==> src/rtl/operand_entry_if.sv <==
// Operand entry bus: button/selection controls in, registered operands and
// valid/ready change notification out.
interface operand_entry_if;
    logic [7:0]  btn;
    logic [1:0]  sel;
    logic        dec;
    logic        clear;
    logic        op_ready;
    logic [63:0] num1;
    logic [31:0] num2;
    logic        op_valid;
    logic        rpt_active;

    modport master (
        output btn, sel, dec, clear, op_ready,
        input  num1, num2, op_valid, rpt_active
    );

    modport slave (
        input  btn, sel, dec, clear, op_ready,
        output num1, num2, op_valid, rpt_active
    );
endinterface

==> src/rtl/operand_entry.sv <==
// Turns debounced digit buttons into registered operands with hold-to-repeat,
// clear, and a valid/ready notification towards the compute stage.
//
// state  | meaning
// IDLE   | no button held since the last release or clear
// HOLD   | button pressed, waiting REPEAT_DELAY before the first repeat
// REPEAT | auto-repeating every REPEAT_RATE cycles
module operand_entry #(
    parameter int unsigned REPEAT_DELAY = 50000000,
    parameter int unsigned REPEAT_RATE  = 10000000
) (
    input logic            clk,
    input logic            rst_n,
    operand_entry_if.slave bus
);

    localparam int unsigned CNT_MAX = (REPEAT_DELAY > REPEAT_RATE) ? REPEAT_DELAY : REPEAT_RATE;
    localparam int CNT_W = $clog2(CNT_MAX);
    localparam logic [CNT_W-1:0] DELAY_LOAD = CNT_W'(REPEAT_DELAY - 1);
    localparam logic [CNT_W-1:0] RATE_LOAD  = CNT_W'(REPEAT_RATE - 1);

    typedef enum logic [1:0] {
        IDLE   = 2'd0,
        HOLD   = 2'd1,
        REPEAT = 2'd2
    } state_t;

    state_t           state_q, state_d;
    logic [CNT_W-1:0] cnt_q, cnt_d;
    logic [7:0]       btn_s1_q, btn_s1_d;
    logic [7:0]       btn_s2_q, btn_s2_d;
    logic [7:0]       btn_hist_q, btn_hist_d;
    logic [7:0]       btn_edge_q, btn_edge_d;
    logic [63:0]      num1_q, num1_d;
    logic [31:0]      num2_q, num2_d;
    logic             op_valid_q, op_valid_d;
    logic             rpt_active_q, rpt_active_d;

    logic [7:0]       step_mask;
    logic [3:0]       step_val;
    logic [31:0]      field_cur;
    logic [31:0]      field_new;
    logic             wr;

    always_comb begin
        btn_s1_d   = bus.btn;
        btn_s2_d   = btn_s1_q;
        btn_hist_d = btn_s2_q;
        btn_edge_d = btn_s2_q & ~btn_hist_q;

        state_d   = state_q;
        cnt_d     = cnt_q;
        step_mask = '0;

        // btn_hist_q is the synced level aligned with btn_edge_q
        if (bus.clear) begin
            state_d = IDLE;
            cnt_d   = '0;
        end else begin
            case (state_q)
                IDLE: begin
                    if (|btn_edge_q) begin
                        step_mask = btn_edge_q;
                        cnt_d     = DELAY_LOAD;
                        state_d   = HOLD;
                    end
                end
                HOLD, REPEAT: begin
                    if (btn_hist_q == 8'h00) begin
                        state_d = IDLE;
                        cnt_d   = '0;
                    end else if (|btn_edge_q) begin
                        step_mask = btn_edge_q;
                        cnt_d     = DELAY_LOAD;
                        state_d   = HOLD;
                    end else if (cnt_q == '0) begin
                        step_mask = btn_hist_q;
                        cnt_d     = RATE_LOAD;
                        state_d   = REPEAT;
                    end else begin
                        cnt_d = cnt_q - CNT_W'(1);
                    end
                end
                default: begin
                    state_d = IDLE;
                    cnt_d   = '0;
                end
            endcase
        end

        step_val = bus.dec ? 4'hF : 4'h1;
        case (bus.sel)
            2'b00:   field_cur = num1_q[31:0];
            2'b10:   field_cur = num1_q[63:32];
            2'b01:   field_cur = num2_q;
            default: field_cur = '0;
        endcase

        // Each nibble wraps on its own; no carry between nibbles
        field_new = field_cur;
        for (int i = 0; i < 8; i++) begin
            if (step_mask[i]) begin
                field_new[4*i +: 4] = field_cur[4*i +: 4] + step_val;
            end
        end

        num1_d = num1_q;
        num2_d = num2_q;
        wr     = 1'b0;
        if (bus.clear) begin
            num1_d = '0;
            num2_d = '0;
            wr     = 1'b1;
        end else if ((|step_mask) && (bus.sel != 2'b11)) begin
            wr = 1'b1;
            case (bus.sel)
                2'b00:   num1_d[31:0]  = field_new;
                2'b10:   num1_d[63:32] = field_new;
                default: num2_d        = field_new;
            endcase
        end

        if (wr) begin
            op_valid_d = 1'b1;
        end else if (bus.op_ready) begin
            op_valid_d = 1'b0;
        end else begin
            op_valid_d = op_valid_q;
        end

        rpt_active_d = (state_d != IDLE);
    end

    always_ff @(posedge clk or negedge rst_n) begin
        if (!rst_n) begin
            state_q      <= IDLE;
            cnt_q        <= '0;
            btn_s1_q     <= '0;
            btn_s2_q     <= '0;
            btn_hist_q   <= '0;
            btn_edge_q   <= '0;
            num1_q       <= '0;
            num2_q       <= '0;
            op_valid_q   <= 1'b0;
            rpt_active_q <= 1'b0;
        end else begin
            state_q      <= state_d;
            cnt_q        <= cnt_d;
            btn_s1_q     <= btn_s1_d;
            btn_s2_q     <= btn_s2_d;
            btn_hist_q   <= btn_hist_d;
            btn_edge_q   <= btn_edge_d;
            num1_q       <= num1_d;
            num2_q       <= num2_d;
            op_valid_q   <= op_valid_d;
            rpt_active_q <= rpt_active_d;
        end
    end

    assign bus.num1       = num1_q;
    assign bus.num2       = num2_q;
    assign bus.op_valid   = op_valid_q;
    assign bus.rpt_active = rpt_active_q;

endmodule
==> src/flat_wrapper.sv <==
// flat-port wrapper written by rule: the top's interface ports become plain ports
module operand_entry_flat 
#(
    parameter int unsigned REPEAT_DELAY = 50000000,
    parameter int unsigned REPEAT_RATE  = 10000000
)
  (clk, rst_n, bus_btn, bus_sel, bus_dec, bus_clear, bus_op_ready, bus_num1, bus_num2, bus_op_valid, bus_rpt_active);
  operand_entry_if bus_i ();
  input logic clk;
  input logic rst_n;
  input wire logic [$bits(bus_i.btn)-1:0] bus_btn;
  input wire logic [$bits(bus_i.sel)-1:0] bus_sel;
  input wire logic [$bits(bus_i.dec)-1:0] bus_dec;
  input wire logic [$bits(bus_i.clear)-1:0] bus_clear;
  input wire logic [$bits(bus_i.op_ready)-1:0] bus_op_ready;
  output wire logic [$bits(bus_i.num1)-1:0] bus_num1;
  output wire logic [$bits(bus_i.num2)-1:0] bus_num2;
  output wire logic [$bits(bus_i.op_valid)-1:0] bus_op_valid;
  output wire logic [$bits(bus_i.rpt_active)-1:0] bus_rpt_active;
  assign bus_i.btn = bus_btn;
  assign bus_i.sel = bus_sel;
  assign bus_i.dec = bus_dec;
  assign bus_i.clear = bus_clear;
  assign bus_i.op_ready = bus_op_ready;
  assign bus_num1 = bus_i.num1;
  assign bus_num2 = bus_i.num2;
  assign bus_op_valid = bus_i.op_valid;
  assign bus_rpt_active = bus_i.rpt_active;
  operand_entry #(.REPEAT_DELAY(REPEAT_DELAY), .REPEAT_RATE(REPEAT_RATE)) u_core (.clk(clk), .rst_n(rst_n), .bus(bus_i));
endmodule
==> config.mk <==
export PLATFORM = ihp-sg13g2
export DESIGN_NAME = operand_entry_flat
export DESIGN_NICKNAME = d
export VERILOG_FILES = /design/src/rtl/operand_entry_if.sv /design/src/rtl/operand_entry.sv /design/src/flat_wrapper.sv
export SDC_FILE = /design/constraint.sdc
export NUM_CORES = 1
export LEC_CHECK = 0
export ABC_AREA = 1
export BUFFER_PORTS_ARGS = -buffer_cell sg13g2_buf_4
export CORE_UTILIZATION = 45
export CTS_CLUSTER_SIZE = 5
export DETAILED_ROUTE_END_ITERATION = 10
export PLACE_DENSITY_LB_ADDON = 0.2
export SLEW_MARGIN = 30
export SYNTH_ARGS = -nofsm -noshare
export SYNTH_HDL_FRONTEND = slang
export SYNTH_SLANG_ARGS = --single-unit
==> constraint.sdc <==
create_clock -name clk -period 3.76 [get_ports clk]
set_input_delay 0.376 -clock clk [delete_from_list [all_inputs] [get_ports clk]]
set_output_delay 0.376 -clock clk [all_outputs]
set_load 0.02 [all_outputs]
==> ihp-sg13g2_excerpts/config.mk <==
# Excerpt of ihp-sg13g2/config.mk
# The design's config.mk overrides what is set with ?=.
export DONT_USE_CELLS += \
sg13g2_lgcp_1 \
sg13g2_sighold \
sg13g2_slgcp_1 \
sg13g2_dfrbp_2
export CORE_MARGIN ?= 17.5
export PLACE_DENSITY ?= 0.65
export MIN_ROUTING_LAYER    ?= Metal2
export MAX_ROUTING_LAYER    ?= Metal5
==> ihp-sg13g2_excerpts/tech.lef <==
# Excerpt of ihp-sg13g2/lef/sg13g2_tech.lef
LAYER Metal1
  TYPE ROUTING ;
  DIRECTION HORIZONTAL ;
  PITCH 0.42 ;
  WIDTH 0.16 ;
END Metal1
LAYER Metal2
  TYPE ROUTING ;
  DIRECTION VERTICAL ;
  PITCH 0.48 ;
  WIDTH 0.20 ;
END Metal2
LAYER Metal3
  TYPE ROUTING ;
  DIRECTION HORIZONTAL ;
  PITCH 0.42 ;
  WIDTH 0.20 ;
END Metal3
LAYER Metal4
  TYPE ROUTING ;
  DIRECTION VERTICAL ;
  PITCH 0.48 ;
  WIDTH 0.20 ;
END Metal4
LAYER Metal5
  TYPE ROUTING ;
  DIRECTION HORIZONTAL ;
  PITCH 0.42 ;
  WIDTH 0.20 ;
END Metal5
# Excerpt of ihp-sg13g2/lef/sg13g2_stdcell.lef
SITE CoreSite
  CLASS CORE ;
  SIZE 0.48 BY 3.78 ;
END CoreSite
==> ihp-sg13g2_excerpts/setRC.tcl <==
# Excerpt of ihp-sg13g2/setRC.tcl
# Resistance in kohm and capacitance in pF, per um of wire. Final timing uses extracted values instead.
set_layer_rc -layer Metal2 -resistance 2.53519E-03 -capacitance 1.69121E-04
set_layer_rc -layer Metal3 -resistance 1.54329E-03 -capacitance 1.82832E-04
set_layer_rc -layer Metal4 -resistance 6.31424E-04 -capacitance 1.66454E-04
set_layer_rc -layer Metal5 -resistance 6.84051E-04 -capacitance 8.57431E-05
set_wire_rc -signal -resistance 2.07259E-03 -capacitance 1.73072E-04
set_wire_rc -clock -resistance 2.48603E-03 -capacitance 1.44812E-04
==> ihp-sg13g2_excerpts/cells.lib <==
/* Parts of the Liberty data used for synthesis and timing (excerpt, values as in the source).
   Cells: for some kinds of gate, the type with the most instances after synthesis of the first run.
   Some cells of the worst setup path after synthesis of the first run are included. Delay tables
   are given for some arcs of that path. Further tables are examples, with their first few index
   points only. Other cells, attributes and tables are omitted. */
/* ihp-sg13g2/lib/sg13g2_stdcell_typ_1p20V_25C.lib */
library (sg13g2_stdcell_typ_1p20V_25C) {
  delay_model : table_lookup;
  capacitive_load_unit (1,pf);
  leakage_power_unit : "1pW";
  time_unit : "1ns";
  voltage_unit : "1V";
  input_threshold_pct_fall : 50;
  input_threshold_pct_rise : 50;
  nom_temperature : 25;
  nom_voltage : 1.2;
  output_threshold_pct_fall : 50;
  output_threshold_pct_rise : 50;
  slew_lower_threshold_pct_fall : 20;
  slew_lower_threshold_pct_rise : 20;
  slew_upper_threshold_pct_fall : 80;
  slew_upper_threshold_pct_rise : 80;
  operating_conditions (sg13g2_stdcell_typ_1p20V_25C) {
    process : 1;
    temperature : 25;
    voltage : 1.2;
  }
  power_lut_template (POWER_7x7ds1) {
    variable_1 : input_transition_time;
    variable_2 : total_output_net_capacitance;
  }
  lu_table_template (TIMING_DELAY_7x7ds1) {
    variable_1 : input_net_transition;
    variable_2 : total_output_net_capacitance;
  }
  power_lut_template (passive_POWER_7x1ds1) {
    variable_1 : input_transition_time;
  }
  cell (sg13g2_buf_4) {
    area : 14.5152;
    pin (X) {
      direction : "output";
      function : "A";
      timing () {
        related_pin : "A";
        timing_sense : positive_unate;
        timing_type : combinational;
        cell_fall (TIMING_DELAY_7x7ds1) {
          index_1 ("0.0186, 0.0966, 0.174, 0.3294, 0.6408, 1.263, 2.5074");
          index_2 ("0.001, 0.0936, 0.156, 0.2592, 0.432, 0.72, 1.2");
          values ( \
            "0.0624446, 0.126646, 0.162059, 0.219971, 0.3164, 0.47678, 0.744084", \
            "0.0998451, 0.165055, 0.200625, 0.258456, 0.354944, 0.515315, 0.782426", \
            "0.124525, 0.191821, 0.227359, 0.285247, 0.381483, 0.541902, 0.809068", \
            "0.159644, 0.231784, 0.267445, 0.325087, 0.421314, 0.581694, 0.848629", \
            "0.206049, 0.287523, 0.324136, 0.381138, 0.476863, 0.636349, 0.903047", \
            "0.260422, 0.356317, 0.393672, 0.451581, 0.546171, 0.704788, 0.970741", \
            "0.316414, 0.433542, 0.476436, 0.536923, 0.632485, 0.792146, 1.05667" \
          );
        }
      }
    }
    pin (A) {
      direction : "input";
      capacitance : 0.00370215;
    }
  }
  cell (sg13g2_dfrbpq_1) {
    area : 48.9888;
    cell_leakage_power : 510.516;
    pin (Q) {
      direction : "output";
      function : "IQ";
    }
    pin (CLK) {
      direction : "input";
      capacitance : 0.00276968;
      internal_power () {
        rise_power (passive_POWER_7x1ds1) {
          index_1 ("0.0186, 0.0966");
          values ( \
            "0.0110468, 0.0106605" \
          );
        }
      }
    }
    pin (D) {
      direction : "input";
      capacitance : 0.00141962;
    }
    pin (RESET_B) {
      direction : "input";
      capacitance : 0.00508666;
    }
    ff (IQ,IQN) {
      clear : "RESET_B'";
      clocked_on : "CLK";
      next_state : "D";
    }
  }
  cell (sg13g2_inv_1) {
    area : 5.4432;
    cell_leakage_power : 63.0032;
    pin (Y) {
      direction : "output";
      function : "!(A)";
    }
    pin (A) {
      direction : "input";
      capacitance : 0.00286745;
    }
  }
  cell (sg13g2_nand2_1) {
    area : 7.2576;
    cell_leakage_power : 81.2456;
    pin (Y) {
      direction : "output";
      function : "!(A*B)";
      internal_power () {
        related_pin : "B";
        rise_power (POWER_7x7ds1) {
          index_1 ("0.0186, 0.0966, 0.174");
          index_2 ("0.001, 0.0234");
          values ( \
            "0.00191815, 0.00206323", \
            "0.00176814, 0.00192937", \
            "0.00188254, 0.00186873" \
          );
        }
      }
    }
    pin (A) {
      direction : "input";
      capacitance : 0.00288593;
    }
    pin (B) {
      direction : "input";
      capacitance : 0.00297812;
    }
  }
  cell (sg13g2_nand2_2) {
    area : 10.8864;
    pin (Y) {
      direction : "output";
      function : "!(A*B)";
      timing () {
        related_pin : "A";
        timing_sense : negative_unate;
        timing_type : combinational;
        cell_rise (TIMING_DELAY_7x7ds1) {
          index_1 ("0.0186, 0.0966, 0.174, 0.3294, 0.6408, 1.263, 2.5074");
          index_2 ("0.001, 0.0468, 0.078, 0.1296, 0.216, 0.36, 0.6");
          values ( \
            "0.0204448, 0.0866931, 0.130066, 0.201709, 0.321519, 0.521535, 0.854174", \
            "0.0389719, 0.129352, 0.17423, 0.246253, 0.366263, 0.566894, 0.898911", \
            "0.0479238, 0.162963, 0.213153, 0.287989, 0.408361, 0.608127, 0.94122", \
            "0.0586559, 0.215349, 0.278572, 0.365618, 0.493871, 0.696396, 1.0294", \
            "0.0700427, 0.290943, 0.376267, 0.490198, 0.644725, 0.866484, 1.20814", \
            "0.0791267, 0.387389, 0.510154, 0.665455, 0.870482, 1.14542, 1.53377", \
            "0.0791996, 0.503868, 0.678895, 0.90381, 1.19155, 1.56492, 2.05927" \
          );
        }
      }
    }
    pin (A) {
      direction : "input";
      capacitance : 0.00559162;
    }
    pin (B) {
      direction : "input";
      capacitance : 0.00571313;
    }
  }
  cell (sg13g2_nor2_1) {
    area : 7.2576;
    cell_leakage_power : 82.9235;
    pin (Y) {
      direction : "output";
      function : "!(A+B)";
    }
    pin (A) {
      direction : "input";
      capacitance : 0.00304068;
    }
    pin (B) {
      direction : "input";
      capacitance : 0.00291906;
    }
  }
  cell (sg13g2_nor3_2) {
    area : 16.3296;
    pin (Y) {
      direction : "output";
      function : "!(A+B+C)";
      timing () {
        related_pin : "C";
        timing_sense : negative_unate;
        timing_type : combinational;
        cell_rise (TIMING_DELAY_7x7ds1) {
          index_1 ("0.0186, 0.0966, 0.174, 0.3294, 0.6408, 1.263, 2.5074");
          index_2 ("0.001, 0.0468, 0.078, 0.1296, 0.216, 0.36, 0.6");
          values ( \
            "0.0462979, 0.253526, 0.390759, 0.617562, 0.997037, 1.62928, 2.68308", \
            "0.0695274, 0.282839, 0.420789, 0.648393, 1.02916, 1.66096, 2.71514", \
            "0.0837911, 0.313448, 0.451341, 0.678827, 1.05892, 1.69223, 2.74592", \
            "0.103388, 0.372808, 0.514885, 0.74282, 1.1224, 1.75539, 2.80949", \
            "0.131708, 0.469908, 0.631673, 0.872589, 1.25616, 1.88833, 2.94145", \
            "0.171893, 0.606864, 0.806901, 1.08925, 1.50625, 2.1514, 3.20189", \
            "0.229713, 0.794729, 1.05377, 1.40776, 1.91268, 2.63493, 3.73142" \
          );
        }
      }
    }
    pin (A) {
      direction : "input";
      capacitance : 0.00575969;
    }
    pin (B) {
      direction : "input";
      capacitance : 0.0057518;
    }
    pin (C) {
      direction : "input";
      capacitance : 0.00557185;
    }
  }
}
==> Use of the excerpt's cells after synthesis of the first run <==
{ "synth_cells_by_type": {"columns": ["cell", "count", "area_um2"], "rows": [
  ["nand2_1", 268, 1945.0],
  ["dfrbpq_1", 158, 7740.2],
  ["inv_1", 75, 408.2],
  ["nor2_1", 68, 493.5],
  ["nand2_2", 18, 196.0],
  ["buf_4", 10, 145.2],
  ["nor3_2", 2, 32.7],
  ["other types (22)", 416, 4187.3],
  ["total", 1015, 15148.1]
]} }

==> Cell delays on the worst setup path before layout of the first run <==
Ideal clock, no wire load.
{ "synth_launch": {"path_type": "reg-to-reg", "launch_clock_arrival_ns": 0.0000} }
{ "synth_path_arcs": {"columns": ["cell", "arc", "edges", "input_transition_ns", "load_cap_pF", "cell_delay_ns"], "rows": [
  ["dfrbpq_1", "CLK->Q", "rise->fall", 0.0000, 0.0087, 0.1641],
  ["nor2_2", "A->Y", "fall->rise", 0.0365, 0.0088, 0.0687],
  ["nand3_1", "A->Y", "rise->fall", 0.0569, 0.0036, 0.0726],
  ["buf_4", "A->X", "fall->fall", 0.0605, 0.0171, 0.0938],
  ["nor3_2", "C->Y", "fall->rise", 0.0295, 0.0088, 0.0848],
  ["nand4_1", "A->Y", "rise->fall", 0.0933, 0.0036, 0.1033],
  ["buf_4", "A->X", "fall->fall", 0.0877, 0.0166, 0.1065],
  ["nor3_2", "C->Y", "fall->rise", 0.0299, 0.0144, 0.1105],
  ["buf_8", "A->X", "rise->rise", 0.1267, 0.0303, 0.1150],
  ["nand4_1", "A->Y", "rise->fall", 0.0333, 0.0059, 0.1014],
  ["nand2_1", "A->Y", "fall->rise", 0.1065, 0.0057, 0.0636],
  ["nand2_2", "A->Y", "rise->fall", 0.0502, 0.0193, 0.0798],
  ["nand2_2", "B->Y", "fall->rise", 0.0766, 0.0058, 0.0509],
  ["nor2_2", "A->Y", "rise->fall", 0.0363, 0.0055, 0.0356],
  ["nand2_2", "A->Y", "fall->rise", 0.0231, 0.0087, 0.0329],
  ["buf_8", "A->X", "rise->rise", 0.0331, 0.0279, 0.0735],
  ["nand2_2", "A->Y", "rise->fall", 0.0280, 0.0036, 0.0360],
  ["buf_4", "A->X", "fall->fall", 0.0267, 0.0264, 0.0840],
  ["nand2_2", "A->Y", "fall->rise", 0.0351, 0.0234, 0.0592],
  ["buf_8", "A->X", "rise->rise", 0.0678, 0.0320, 0.0920],
  ["nand2_1", "A->Y", "rise->fall", 0.0315, 0.0028, 0.0419],
  ["nand2_1", "A->Y", "fall->rise", 0.0389, 0.0014, 0.0295]
]} }
{ "synth_path_end": {"t_arrival_ns": 1.6996, "required_ns": 3.6416, "slack_ns": 1.9420} }

==> results of run 1 <==
==> layout by cell type, fill, tap and decap left out, types with 33 or more instances in the layout <==
master	n
buf_4	112
dfrbpq_1	158
nand4_1	41
inv_1	77
buf_8	33
nand2_1	268
nand3_1	106
buf_1	100
o21ai_1	56
nor2_1	68
a21oi_1	41
==> critical path: stages (launching register included) <==
cell      delay [ns]
dfrbpq_1        0.18
nor2_2          0.08
nand3_1         0.21
nor3_2          0.15
nand4_1         0.30
nor3_2          0.25
buf_1           0.20
nand4_1         0.15
nand2_1         0.07
nand2_2         0.08
nand2_1         0.07
nor2_2          0.05
nand2_2         0.03
buf_1           0.16
nand2_2         0.21
buf_1           0.22
buf_1           0.20
nand3_1         0.06
nand2_1         0.06
==> sequential cells by signal (all words and copies together) (netlist names) <==
| signal | cells |
|---|---|
| u_core.state_q | 2 |
| u_core.bus.rpt_active | 1 |
| u_core.bus.num2 | 32 |
| u_core.btn_hist_d | 8 |
| u_core.btn_s1_q | 8 |
| u_core.bus.op_valid | 1 |
| u_core.cnt_q | 26 |
| u_core.bus.num1 | 64 |
| u_core.btn_edge_q | 8 |
| u_core.btn_hist_q | 8 |
==> routing by layer <==
layer	up-vias	global-route usage	wire (um)
Metal5	-	0	0
Metal4	0	0.000924	893
Metal3	143	0.159	16000
Metal2	3435	0.226	16700
Metal1	3900	-	-
==> cell families after synthesis <==
family          count (synthesis)  share of synthesized area
compound gates                121                     0.0788
xor+xnor                       24                     0.0230
buf+inv                       141                     0.0703
flops                         158                      0.511
mux                             5                    0.00599
simple gates                  566                      0.311
==> final timing paths <==
check / slack, ns / start / endpoint
worst max-delay path: 0.89 / u_core.cnt_q[0] / u_core.bus.num1[18]
min in group asynchronous: 0.24 / rst_n / u_core.bus.num1[39]
worst min-delay path: 0.09 / bus_btn[4] / u_core.btn_s1_q[4]
worst max register to register: 0.89 / u_core.cnt_q[0] / u_core.bus.num1[18]
max in group asynchronous: 2.65 / rst_n / u_core.btn_s1_q[4]
worst min register to register: 0.19 / u_core.btn_s1_q[2] / u_core.btn_hist_d[2]
==> through the flow <==
step                      cell area (um^2)  cells   util  setup WS (ns)  hold WS, ns
after floorplan                      15100   1015      -           1.94        0.184
after global placement               16900   1167  0.509           1.06        0.184
after detailed placement             16900   1167  0.509          0.925        0.184
after CTS                            18400   1218  0.555          0.916       0.0720
after global routing                 18400   1218  0.555          0.561       0.0491
final                                18400   1218  0.555          0.893       0.0915
==> power by group through the flow <==
stage | sequential (mW) | clock [mW] | combinational (mW)
5_1_grt | 2.40 | 1.92 | 0.365
6_report | 2.39 | 1.82 | 0.332
2_1_floorplan | 2.42 | 0 | 0.175
3_5_place_dp | 2.41 | 0 | 0.331
4_1_cts | 2.39 | 1.83 | 0.333
3_3_place_gp | 2.41 | 0 | 0.330
==> area by class of cell <==
class	count	area (um^2)
clock buffer	49	1500
clock inverter	2	10.9
fill	1876	14800
inverter	78	430
multi-input combinational	716	6340
sequential	158	7740
timing repair buffer	215	2380
==> results.md, run 1 <==
- RePlAce Congestion: 0.520
- Crit path kind: flop to flop
- Setup Total Neg Slack: 0 ns
- Failing checks: max-fanout violations
- Hold Path Depth: 1
- DR vias/cell: 6.14
- Wirelength per Cell: 27.5 um
- Switching pwr: 0.810 mW
- Sequential cell area fraction in the yosys report: 0.511
- Most common cell in the netlist: nand2_1
- Post-CTS Setup Inserts: 0
- # port buffers: 112
- Status: finished with violations
- Area delta synth->final: 21.5%
- Antenna violations before repair: 0
- Mapped Cells: 1015
- FF+latch count, synth: 158
- Hold violation total from the final report: 0
- Clock Latency Late Sink: 0.38 ns
- # Taps: 0
- Num rows: 48
- Number of diodes: 0
- Clock power share: 0.400
- Hold bufs inserted after CTS: 0
- DR DRC count: 0
- CP Capture Type: flop
- Clock slew at reported path FFs: 0.03 ns
- Final period utilization: 0.763
- Max Cap Violations: 0
- Ports: 113
- Min Tclk post-route: 2.87 ns
- Post-CTS Resized: 0
- Synthesized area per cell: 14.9 um^2
- Post-synth top area share: 0.511
- CP Max Fanout: 8
- First-pass GRT wire length: 52.3 mm
- Flop pwr share: 0.526
- Unique masters post-synth: 29
- Grt total ovfl: 0
- Post-synth top cells: nand2_1 (268), dfrbpq_1 (158), nand3_1 (106), inv_1 (75), nor2_1 (68)
- Vias: 7478
- Share of cells above drive strength 1: 0.155
- CTS tree: built
- DP HPWL: 26.2 mm
- Post-Route WL: 33.5 mm
- P_leak: 1030 nW
- Max Clk Rate: 0.349 GHz
- YS warnings: 1
- Hold Path Class: input pin to flop
- H-tree levels: 5
- Ranking of synthesized cells by area: dfrbpq_1 (51%), nand2_1 (13%), nand3_1 (6.3%), o21ai_1 (3.4%), nor2_1 (3.3%)
- Mapped Area: 15100 um^2
- CTS buffer count: 49
- R2R depth: 18
- Pwr Total: 4.55 mW
- Final Setup Violations: 0
- Largest net degree at the start of global routing: 17
- Slew Viols, Final: 0
- Die Span X: 218 um
- First-pass DRT Iterations: 4
- ANT nets after route: 0
- # nets final: 1233
- Slew headroom: 0.853
- Initial core utilization: 0.457
- Slew @ Worst Pin: 0.369 ns
- Maximum buffer depth of the clock tree: 3
- Number of global-route vias before repair: 7635
- Worst vdd ir: 5.74 mV
- RSZ-0062 raised after global routing: false
- CP Launch Type: flop
- Core box area: 33200 um^2
- Internal: 3.73 mW
- Pwr Density: 247 nW/um^2
- Die H: 218 um
- Gate power share: 0.073
- Clock Skew: 0.0112 ns
- Dominant synthesized flop cell: dfrbpq_1
- Crit path DAT: 3.12 ns
- Max-fanout violation count: 1
- CP Data Required Time: 4.01 ns
- Switching Fraction: 0.178
- Tot GR Track Use: 0.0948
- Iter 0 DRT Violations: 355
- Cell taking the most area after synthesis: dfrbpq_1
- Die area: 47700 um^2
- Root Driver: buf_8
- Num Clock Sinks: 158
- Mapped Nets: 1030
(Power assumes the default switching activity.)
==> run 2, diff against run 1 <==
ABC_AREA = 0   (was 1)
clock period = 2.5 ns   (was 3.76 ns; I/O delays follow)
==> run 2 against run 1 <==
  * The run still ends with max-fanout violations unresolved
  * Fmax increased by 47%
  * Flip-flop and latch count is the same
  * Worst setup slack worse by 0.34 ns
  * Clock power is 51% higher
  * Final area down 1.3%
  * Sequential share of layout area grew 0.55 points
  * Die area is 1.7% lower
  * Total power is 49% higher
  * Combinational power rose by 39%
  * Utilization rose by 1.0 points
  * First-iteration DRC count unchanged
  * Largest cell class unchanged
  * Largest power group unchanged
==> results.md, run 2 <==
- Status: finished with violations
- Failing checks: max-fanout violations
- Largest net degree at the start of global routing: 17 (unchanged)
- Setup WS post-layout: 0.556 ns (-0.337 ns)
- Mapped Nets: 815 (-21%)
- Commonest non-fill, non-tap cells in the layout: dfrbpq_1 (158), buf_4 (114), mux2_1 (104)
- Vias: 6563 (-12%)
- # Taps: 0 (unchanged)
- Die Span X: 217 um (-0.85%)
- Pwr Total: 6.78 mW (+49%)
- Cells along the critical path: nor4_1 -> a21oi_1 -> a22oi_1 -> buf_1 -> buf_1 -> a21oi_1 -> nand2_1 -> xor2_1 -> mux2_1
- Max-fanout violation count: 1 (unchanged)
- Area of the multi-input gates: 6310 um^2 (-0.46%)
- FF+latch count, synth: 158 (unchanged)
- Iter 0 DRT Violations: 355 (unchanged)
- Antenna violations before repair: 0 (unchanged)
- Maximum buffer depth of the clock tree: 3 (unchanged)
- Fillers: 1667 (-11%)
- Root Driver: buf_8
- Max FFs per register: 64 (unchanged)
- Post-synth top cells: dfrbpq_1 (158), mux2_1 (104), nor2b_1 (83), o21ai_1 (83), nand2_1 (39)
- Num Clock Sinks: 158 (unchanged)
- CP Capture Type: flop
- Pwr Density: 373 nW/um^2 (+51%)
- CP Max Fanout: 8 (unchanged)
- Max stage delay on crit path: 0.34 ns (+0.04 ns)
- Final period utilization: 0.778 (+0.0152)
- Tot GR Track Use: 0.0893 (-0.00549)
- Most common cell in the netlist: dfrbpq_1
- Mapped Cells: 800 (-21%)
- Area delta synth->final: 22.4%
- CTS tree: built
- Metal4 wire length: 836 um (-6.4%)
- Slew @ Worst Pin: 0.404 ns (+0.0352 ns)
- RSZ-0062 raised after global routing: false
- Cell taking the most area after synthesis: dfrbpq_1
- Dominant synthesized flop cell: dfrbpq_1
- WL Metal2: 16.0 mm (-3.8%)
- # nets final: 1015 (-18%)
- WP buf/inv: 2 (-2)
- Ports: 113 (unchanged)
- Wirelength per Cell: 31.2 um (+13%)
- Final Setup Violations: 0 (unchanged)
- YS warnings: 1 (unchanged)
- # port buffers: 112 (unchanged)
- Slew headroom: 0.839 (-0.0140)
- Core box area: 32100 um^2 (-3.1%)
- Metal3 wire length: 14.3 mm (-11%)
- Hold violation total from the final report: 0 (unchanged)
- Die area: 46900 um^2 (-1.7%)
- Crit path DAT: 2.19 ns (-0.93 ns)
- Clock slew at reported path FFs: 0.03 ns (about the same)
- Grt total ovfl: 0 (unchanged)
- H-tree levels: 5 (unchanged)
- Pre-CTS setup slack: 0.574 ns (-0.351 ns)
- Post-synth top area share: 0.522 (+0.0106)
- DR vias/cell: 6.56 (+6.9%)
- Unique masters post-synth: 31 (+6.9%)
- Post-Route WL: 31.2 mm (-7.0%)
- Hold Path Class: input pin to async pin
- Number of global-route vias before repair: 6822 (-11%)
- Sequential Area: 7740 um^2 (unchanged)
- CTS buffer count: 49 (unchanged)
- Die H: 217 um (-0.85%)
- Ranking of synthesized cells by area: dfrbpq_1 (52%), mux2_1 (13%), nor2b_1 (5.1%), o21ai_1 (5.1%), xor2_1 (2.9%)
- First-pass GRT wire length: 49.2 mm (-5.8%)
- Crit path kind: flop to flop
- Clock Skew: 0.0119 ns (+0.000657 ns)
- ANT nets after route: 0 (unchanged)
- Worst Setup SP: u_core.btn_hist_q[4]
- Post-Place Cells: 941 (-19%)
- Sequential cell area fraction in the yosys report: 0.522 (+0.0106)
- Initial core utilization: 0.462 (+0.00512)
- Max Cap Violations: 0 (unchanged)
- Crit-path leading delay family: compound AO/OA/AOI/OAI gates
- CP Launch Type: flop
- Levels on crit path: 9 (-9)
- First-pass DRT Iterations: 5 (+1)
- Synthesized area per cell: 18.6 um^2 (+24%)
- Crit path max-delay cell type: nor4_1
- Slew Viols, Final: 0 (unchanged)
- R2R depth: 9 (-9)
- RePlAce Congestion: 0.530 (+2.0%)
- DP HPWL: 24.2 mm (-7.6%)
- Layout Utilization: 0.565 (+0.0105)
- Post-CTS Setup Inserts: 0 (unchanged)
- Commonest non-fill, non-tap cell in the layout: dfrbpq_1
- Worst vdd ir: 6.41 mV (+12%)
- DR DRC count: 0 (unchanged)
- Number of diodes: 0 (unchanged)
- Num rows: 47 (-2.1%)
- Mapped Area: 14800 um^2 (-2.0%)
- Max Clk Rate: 0.514 GHz (+47%)
- Setup Total Neg Slack: 0 ns (unchanged)
- Share of cells above drive strength 1: 0.179 (+0.0238)
- P_leak: 1020 nW (-1.7%)
- Cell Count, Final, Fillers Out: 1000 (-18%)
- Clock Latency Late Sink: 0.38 ns (about the same)
- Min Tclk post-route: 1.94 ns (-0.923 ns)
- CP Data Required Time: 2.75 ns (-1.26 ns)
- Worst R2R Start: u_core.btn_hist_q[4]
-- run 2: cell types whose count changed after synthesis, moves of 27 or more --
| cell | previous run | this run |
|---|---|---|
| o21ai_1 | 56 | 83 |
| nor2_1 | 68 | 21 |
| xor2_1 | 2 | 30 |
| inv_1 | 75 | 23 |
| nand4_1 | 41 | 9 |
| nor2b_1 | 20 | 83 |
| nand3_1 | 106 | 37 |
| nand2_1 | 268 | 39 |
| mux2_1 | 5 | 104 |
-- run 2: path summary, 6_finish.rpt --
| check | end | slack [ns] |
|---|---|---|
| hold / removal | u_core.btn_hist_q[5] | 0.10 |
| min in group clk | u_core.bus.op_valid | 0.16 |
| hold reg to reg | u_core.btn_hist_d[1] | 0.19 |
| setup / recovery | u_core.bus.num1[61] | 0.56 |
| max in group asynchronous | u_core.bus.num1[59] | 1.58 |
| setup reg to reg | u_core.bus.num1[61] | 0.56 |
-- run 2: layout make-up --
class                      instances  area share
clock buffer                      49      0.0828
clock inverter                     2    0.000599
inverter                          23     0.00689
multi-input combinational        552       0.347
sequential                       158       0.426
timing repair buffer             216       0.136
-- run 2: per-layer routing --
metal   vias up  track usage  share of wire
Metal5        -            0       0.000096
Metal4        2     0.000651          0.027
Metal3      159        0.144           0.46
Metal2     3094        0.220           0.51
Metal1     3308            -              -
-- run 2: what timing repair did --
action,in CTS,in global routing
hold buffers,8,0
resized for setup,0,0
endpoints found under the hold margin,8,0
-- run 2: cell families (layout without fill, tap and decap cells) --
family	after synthesis	after routing	synth area share
mux	104	104	0.127
simple gates	251	251	0.156
xor+xnor	40	40	0.0391
flops	158	158	0.522
buf+inv	90	290	0.0531
compound gates	157	157	0.103
-- run 2: report_power, final --
part / switching [mW] / internal (mW)
clock network: 0.840 / 1.90
logic: 0.259 / 0.203
registers: 0.0561 / 3.52
total: 1.16 / 5.62
-- run 2: through the flow --
step           cell area (um^2)  hold slack, ns
6_report                  18200           0.102
4_1_cts                   18200          0.0862
5_1_grt                   18200          0.0831
3_5_place_dp              16500           0.184
3_3_place_gp              16500           0.184
2_1_floorplan             14800           0.184
-- run 2: worst register-to-register path, delay by kind of cell, from the launching register on --
family | cells | stage delay (ns)
AOI/OAI and AO/OA | 3 | 0.47
buffers and inverters | 2 | 0.44
and+or+nand+nor | 2 | 0.42
DFF | 1 | 0.19
xor gates and xnor gates | 1 | 0.17
muxes | 1 | 0.14
==> run 3, diff against run 2 <==
clock period = 2 ns   (was 2.5 ns; I/O delays follow)
==> run 3 against run 2 <==
  * The flow still finishes with violations (max-fanout violations)
  * Total power rose by 25%
  * Sequential share of layout area fell by 0.28 points
  * Critical path depth fell by 1
  * Fmax rose by 10%
  * Register-to-register slack got worse by 0.32 ns
  * Global-route usage fell by 0.19 points
  * Utilization rose by 0.38 points
  * Clock skew fell by 0.0042 ns
  * First-iteration DRC count fell by 11%
  * Wire length fell by 0.38%
  * Via count fell by 0.20%
  * Count of clock-buffer cells in the layout did not move
  * Critical path type unchanged
  * Critical endpoint is now u_core.bus.num1[10]
==> results.md, run 3 (synthesized netlist as in run 2, its figures left out) <==
- DR DRC count: 0 (unchanged)
- H-tree levels: 5 (unchanged)
- Antenna violations before repair: 0 (unchanged)
- Grt total ovfl: 0 (unchanged)
- RePlAce Congestion: 0.527 (-0.51%)
- Failing checks: max-fanout violations
- Clock power share: 0.405 (about the same)
- Crit path kind: flop to flop
- DR vias/cell: 6.49 (-1.1%)
- Commonest non-fill, non-tap cell in the layout: dfrbpq_1
- First-pass DRT Iterations: 4 (-1)
- Clock Skew: 0.00766 ns (-0.00422 ns)
- Core box area: 32100 um^2 (unchanged)
- Initial core utilization: 0.462 (unchanged)
- CTS tree: built
- Tot GR Track Use: 0.0874 (-0.00190)
- Worst vdd ir: 3.61 mV (-44%)
- Vias: 6550 (-0.20%)
- Ports: 113 (unchanged)
- Status: finished with violations
- Max Clk Rate: 0.567 GHz (+10%)
- Commonest non-fill, non-tap cells in the layout: dfrbpq_1 (158), buf_4 (115), mux2_1 (104)
- Pre-CTS setup slack: 0.197 ns (-0.377 ns)
- Max FFs per register: 64 (unchanged)
- Die H: 217 um (unchanged)
- Iter 0 DRT Violations: 317 (-11%)
- CP Data Required Time: 2.25 ns (-0.50 ns)
- Final period utilization: 0.882 (+0.105)
- Max Cap Violations: 0 (unchanged)
- Pwr Density: 464 nW/um^2 (+24%)
- Setup WS post-layout: 0.235 ns (-0.320 ns)
- Die Span X: 217 um (unchanged)
- Max-fanout violation count: 1 (unchanged)
- CTS buffer count: 49 (unchanged)
- Number of diodes: 0 (unchanged)
- # nets final: 1024 (+0.89%)
- Slew @ Worst Pin: 0.365 ns (-0.0386 ns)
- Gate power share: 0.069 (about the same)
- Num rows: 47 (unchanged)
- Hold violation total from the final report: 0 (unchanged)
- Switching Fraction: 0.172 (+0.00107)
- # Taps: 0 (unchanged)
- Root Driver: buf_8
- Crit path DAT: 2.01 ns (-0.18 ns)
- Sequential Area: 7740 um^2 (unchanged)
- Min Tclk post-route: 1.76 ns (-0.180 ns)
- CP Capture Type: flop
- Hold Path Class: input pin to flop
- Fillers: 1685 (+1.1%)
- DP HPWL: 23.8 mm (-1.6%)
- Fin area: 18300 um^2 (+0.67%)
- Metal3 Usage GRT: 0.144 (about the same)
- Setup Total Neg Slack: 0 ns (unchanged)
- Clock Latency Late Sink: 0.37 ns (about the same)
- Num Clock Sinks: 158 (unchanged)
- Cell Count, Final, Fillers Out: 1009 (+0.90%)
- Die area: 46900 um^2 (unchanged)
- Largest net degree at the start of global routing: 17 (unchanged)
- Number of global-route vias before repair: 6756 (-0.97%)
- Post-Place Cells: 950 (+0.96%)
- Flop pwr share: 0.526 (-0.002)
- Area delta synth->final: 23.3%
- Clock slew at reported path FFs: 0.03 ns (about the same)
- Wirelength per Cell: 30.8 um (-1.3%)
- First-pass GRT wire length: 47.9 mm (-2.8%)
- Slew headroom: 0.854 (+0.0154)
- CP Launch Type: flop
- Routing usage on Metal2: 0.211 (-0.00949)
- ANT nets after route: 0 (unchanged)
- Switching pwr: 1.46 mW (+26%)
- Post-CTS Setup Inserts: 0 (unchanged)
- P_leak: 1010 nW (-0.66%)
- Maximum buffer depth of the clock tree: 3 (unchanged)
- Metal4 Usage GRT: 0.00130 (+0.000651)
- # port buffers: 112 (unchanged)
- Final Setup Violations: 0 (unchanged)
- Slew Viols, Final: 0 (unchanged)
- Share of cells above drive strength 1: 0.184 (+0.00534)
- Area of the multi-input gates: 6330 um^2 (+0.17%)
- Layout Utilization: 0.569 (+0.00378)
- Gr busiest metal: Metal2
- Internal: 7.03 mW (+25%)
- CP Max Fanout: 7 (-1)
- RSZ-0062 raised after global routing: false
- Placed cell area: 16600 um^2 (+0.67%)
- Post-Route WL: 31.1 mm (-0.38%)
run 3: area by class of cell:
type	instances	area share
repair buffers	225	0.141
clock inverters	2	0.000595
clock buffers	49	0.0822
flip-flops and latches	158	0.423
multi-input cells	552	0.346
inverters	23	0.00684
run 3: through the flow:
stage,power [mW],hold WS (ns)
after global routing,8.72,0.0913
after CTS,8.52,0.0686
after floorplan,4.84,0.184
final,8.49,0.0883
after global placement,5.06,0.184
after detailed placement,5.08,0.184
run 3: repair_timing:
action / in CTS / in global routing
setup endpoints to repair: 0 / 7
hold buffers: 8 / 0
endpoints found under the hold margin: 8 / 0
gates resized for setup: 0 / 1
run 3: layer usage:
metal / share of wire / routed length [um]
Metal2: 0.51 / 16000
Metal3: 0.46 / 14300
Metal4: 0.024 / 748
Metal5: 0 / 0
run 3: worst max-delay path, stage by stage, from the launching register on:
cell	delay, ns
dfrbpq_1	0.22
nor3_2	0.20
and4_1	0.27
buf_1	0.17
nand4_1	0.13
a21oi_1	0.26
nand2_1	0.11
xor2_1	0.15
mux2_1	0.14
run 3: worst paths after layout:
kind	startpoint	to	slack (ns)	depth (start not counted)
worst max register to register	u_core.cnt_q[0]	u_core.bus.num1[10]	0.24	8
worst min-delay path	bus_op_ready	u_core.bus.op_valid	0.09	4
max in group asynchronous	rst_n	u_core.cnt_q[13]	1.32	4
worst min register to register	u_core.btn_s1_q[7]	u_core.btn_hist_d[7]	0.19	0
worst max-delay path	u_core.cnt_q[0]	u_core.bus.num1[10]	0.24	8
min in group asynchronous	rst_n	u_core.bus.num1[1]	0.20	2
run 3: power groups by stage:
stage               registers [mW]  logic (mW)  clock network (mW)
finish                        4.47       0.588                3.43
global route                  4.48       0.636                3.61
CTS                           4.47       0.589                3.46
detailed placement            4.50       0.575                   0
global placement              4.50       0.565                   0
floorplan                     4.51       0.328                   0
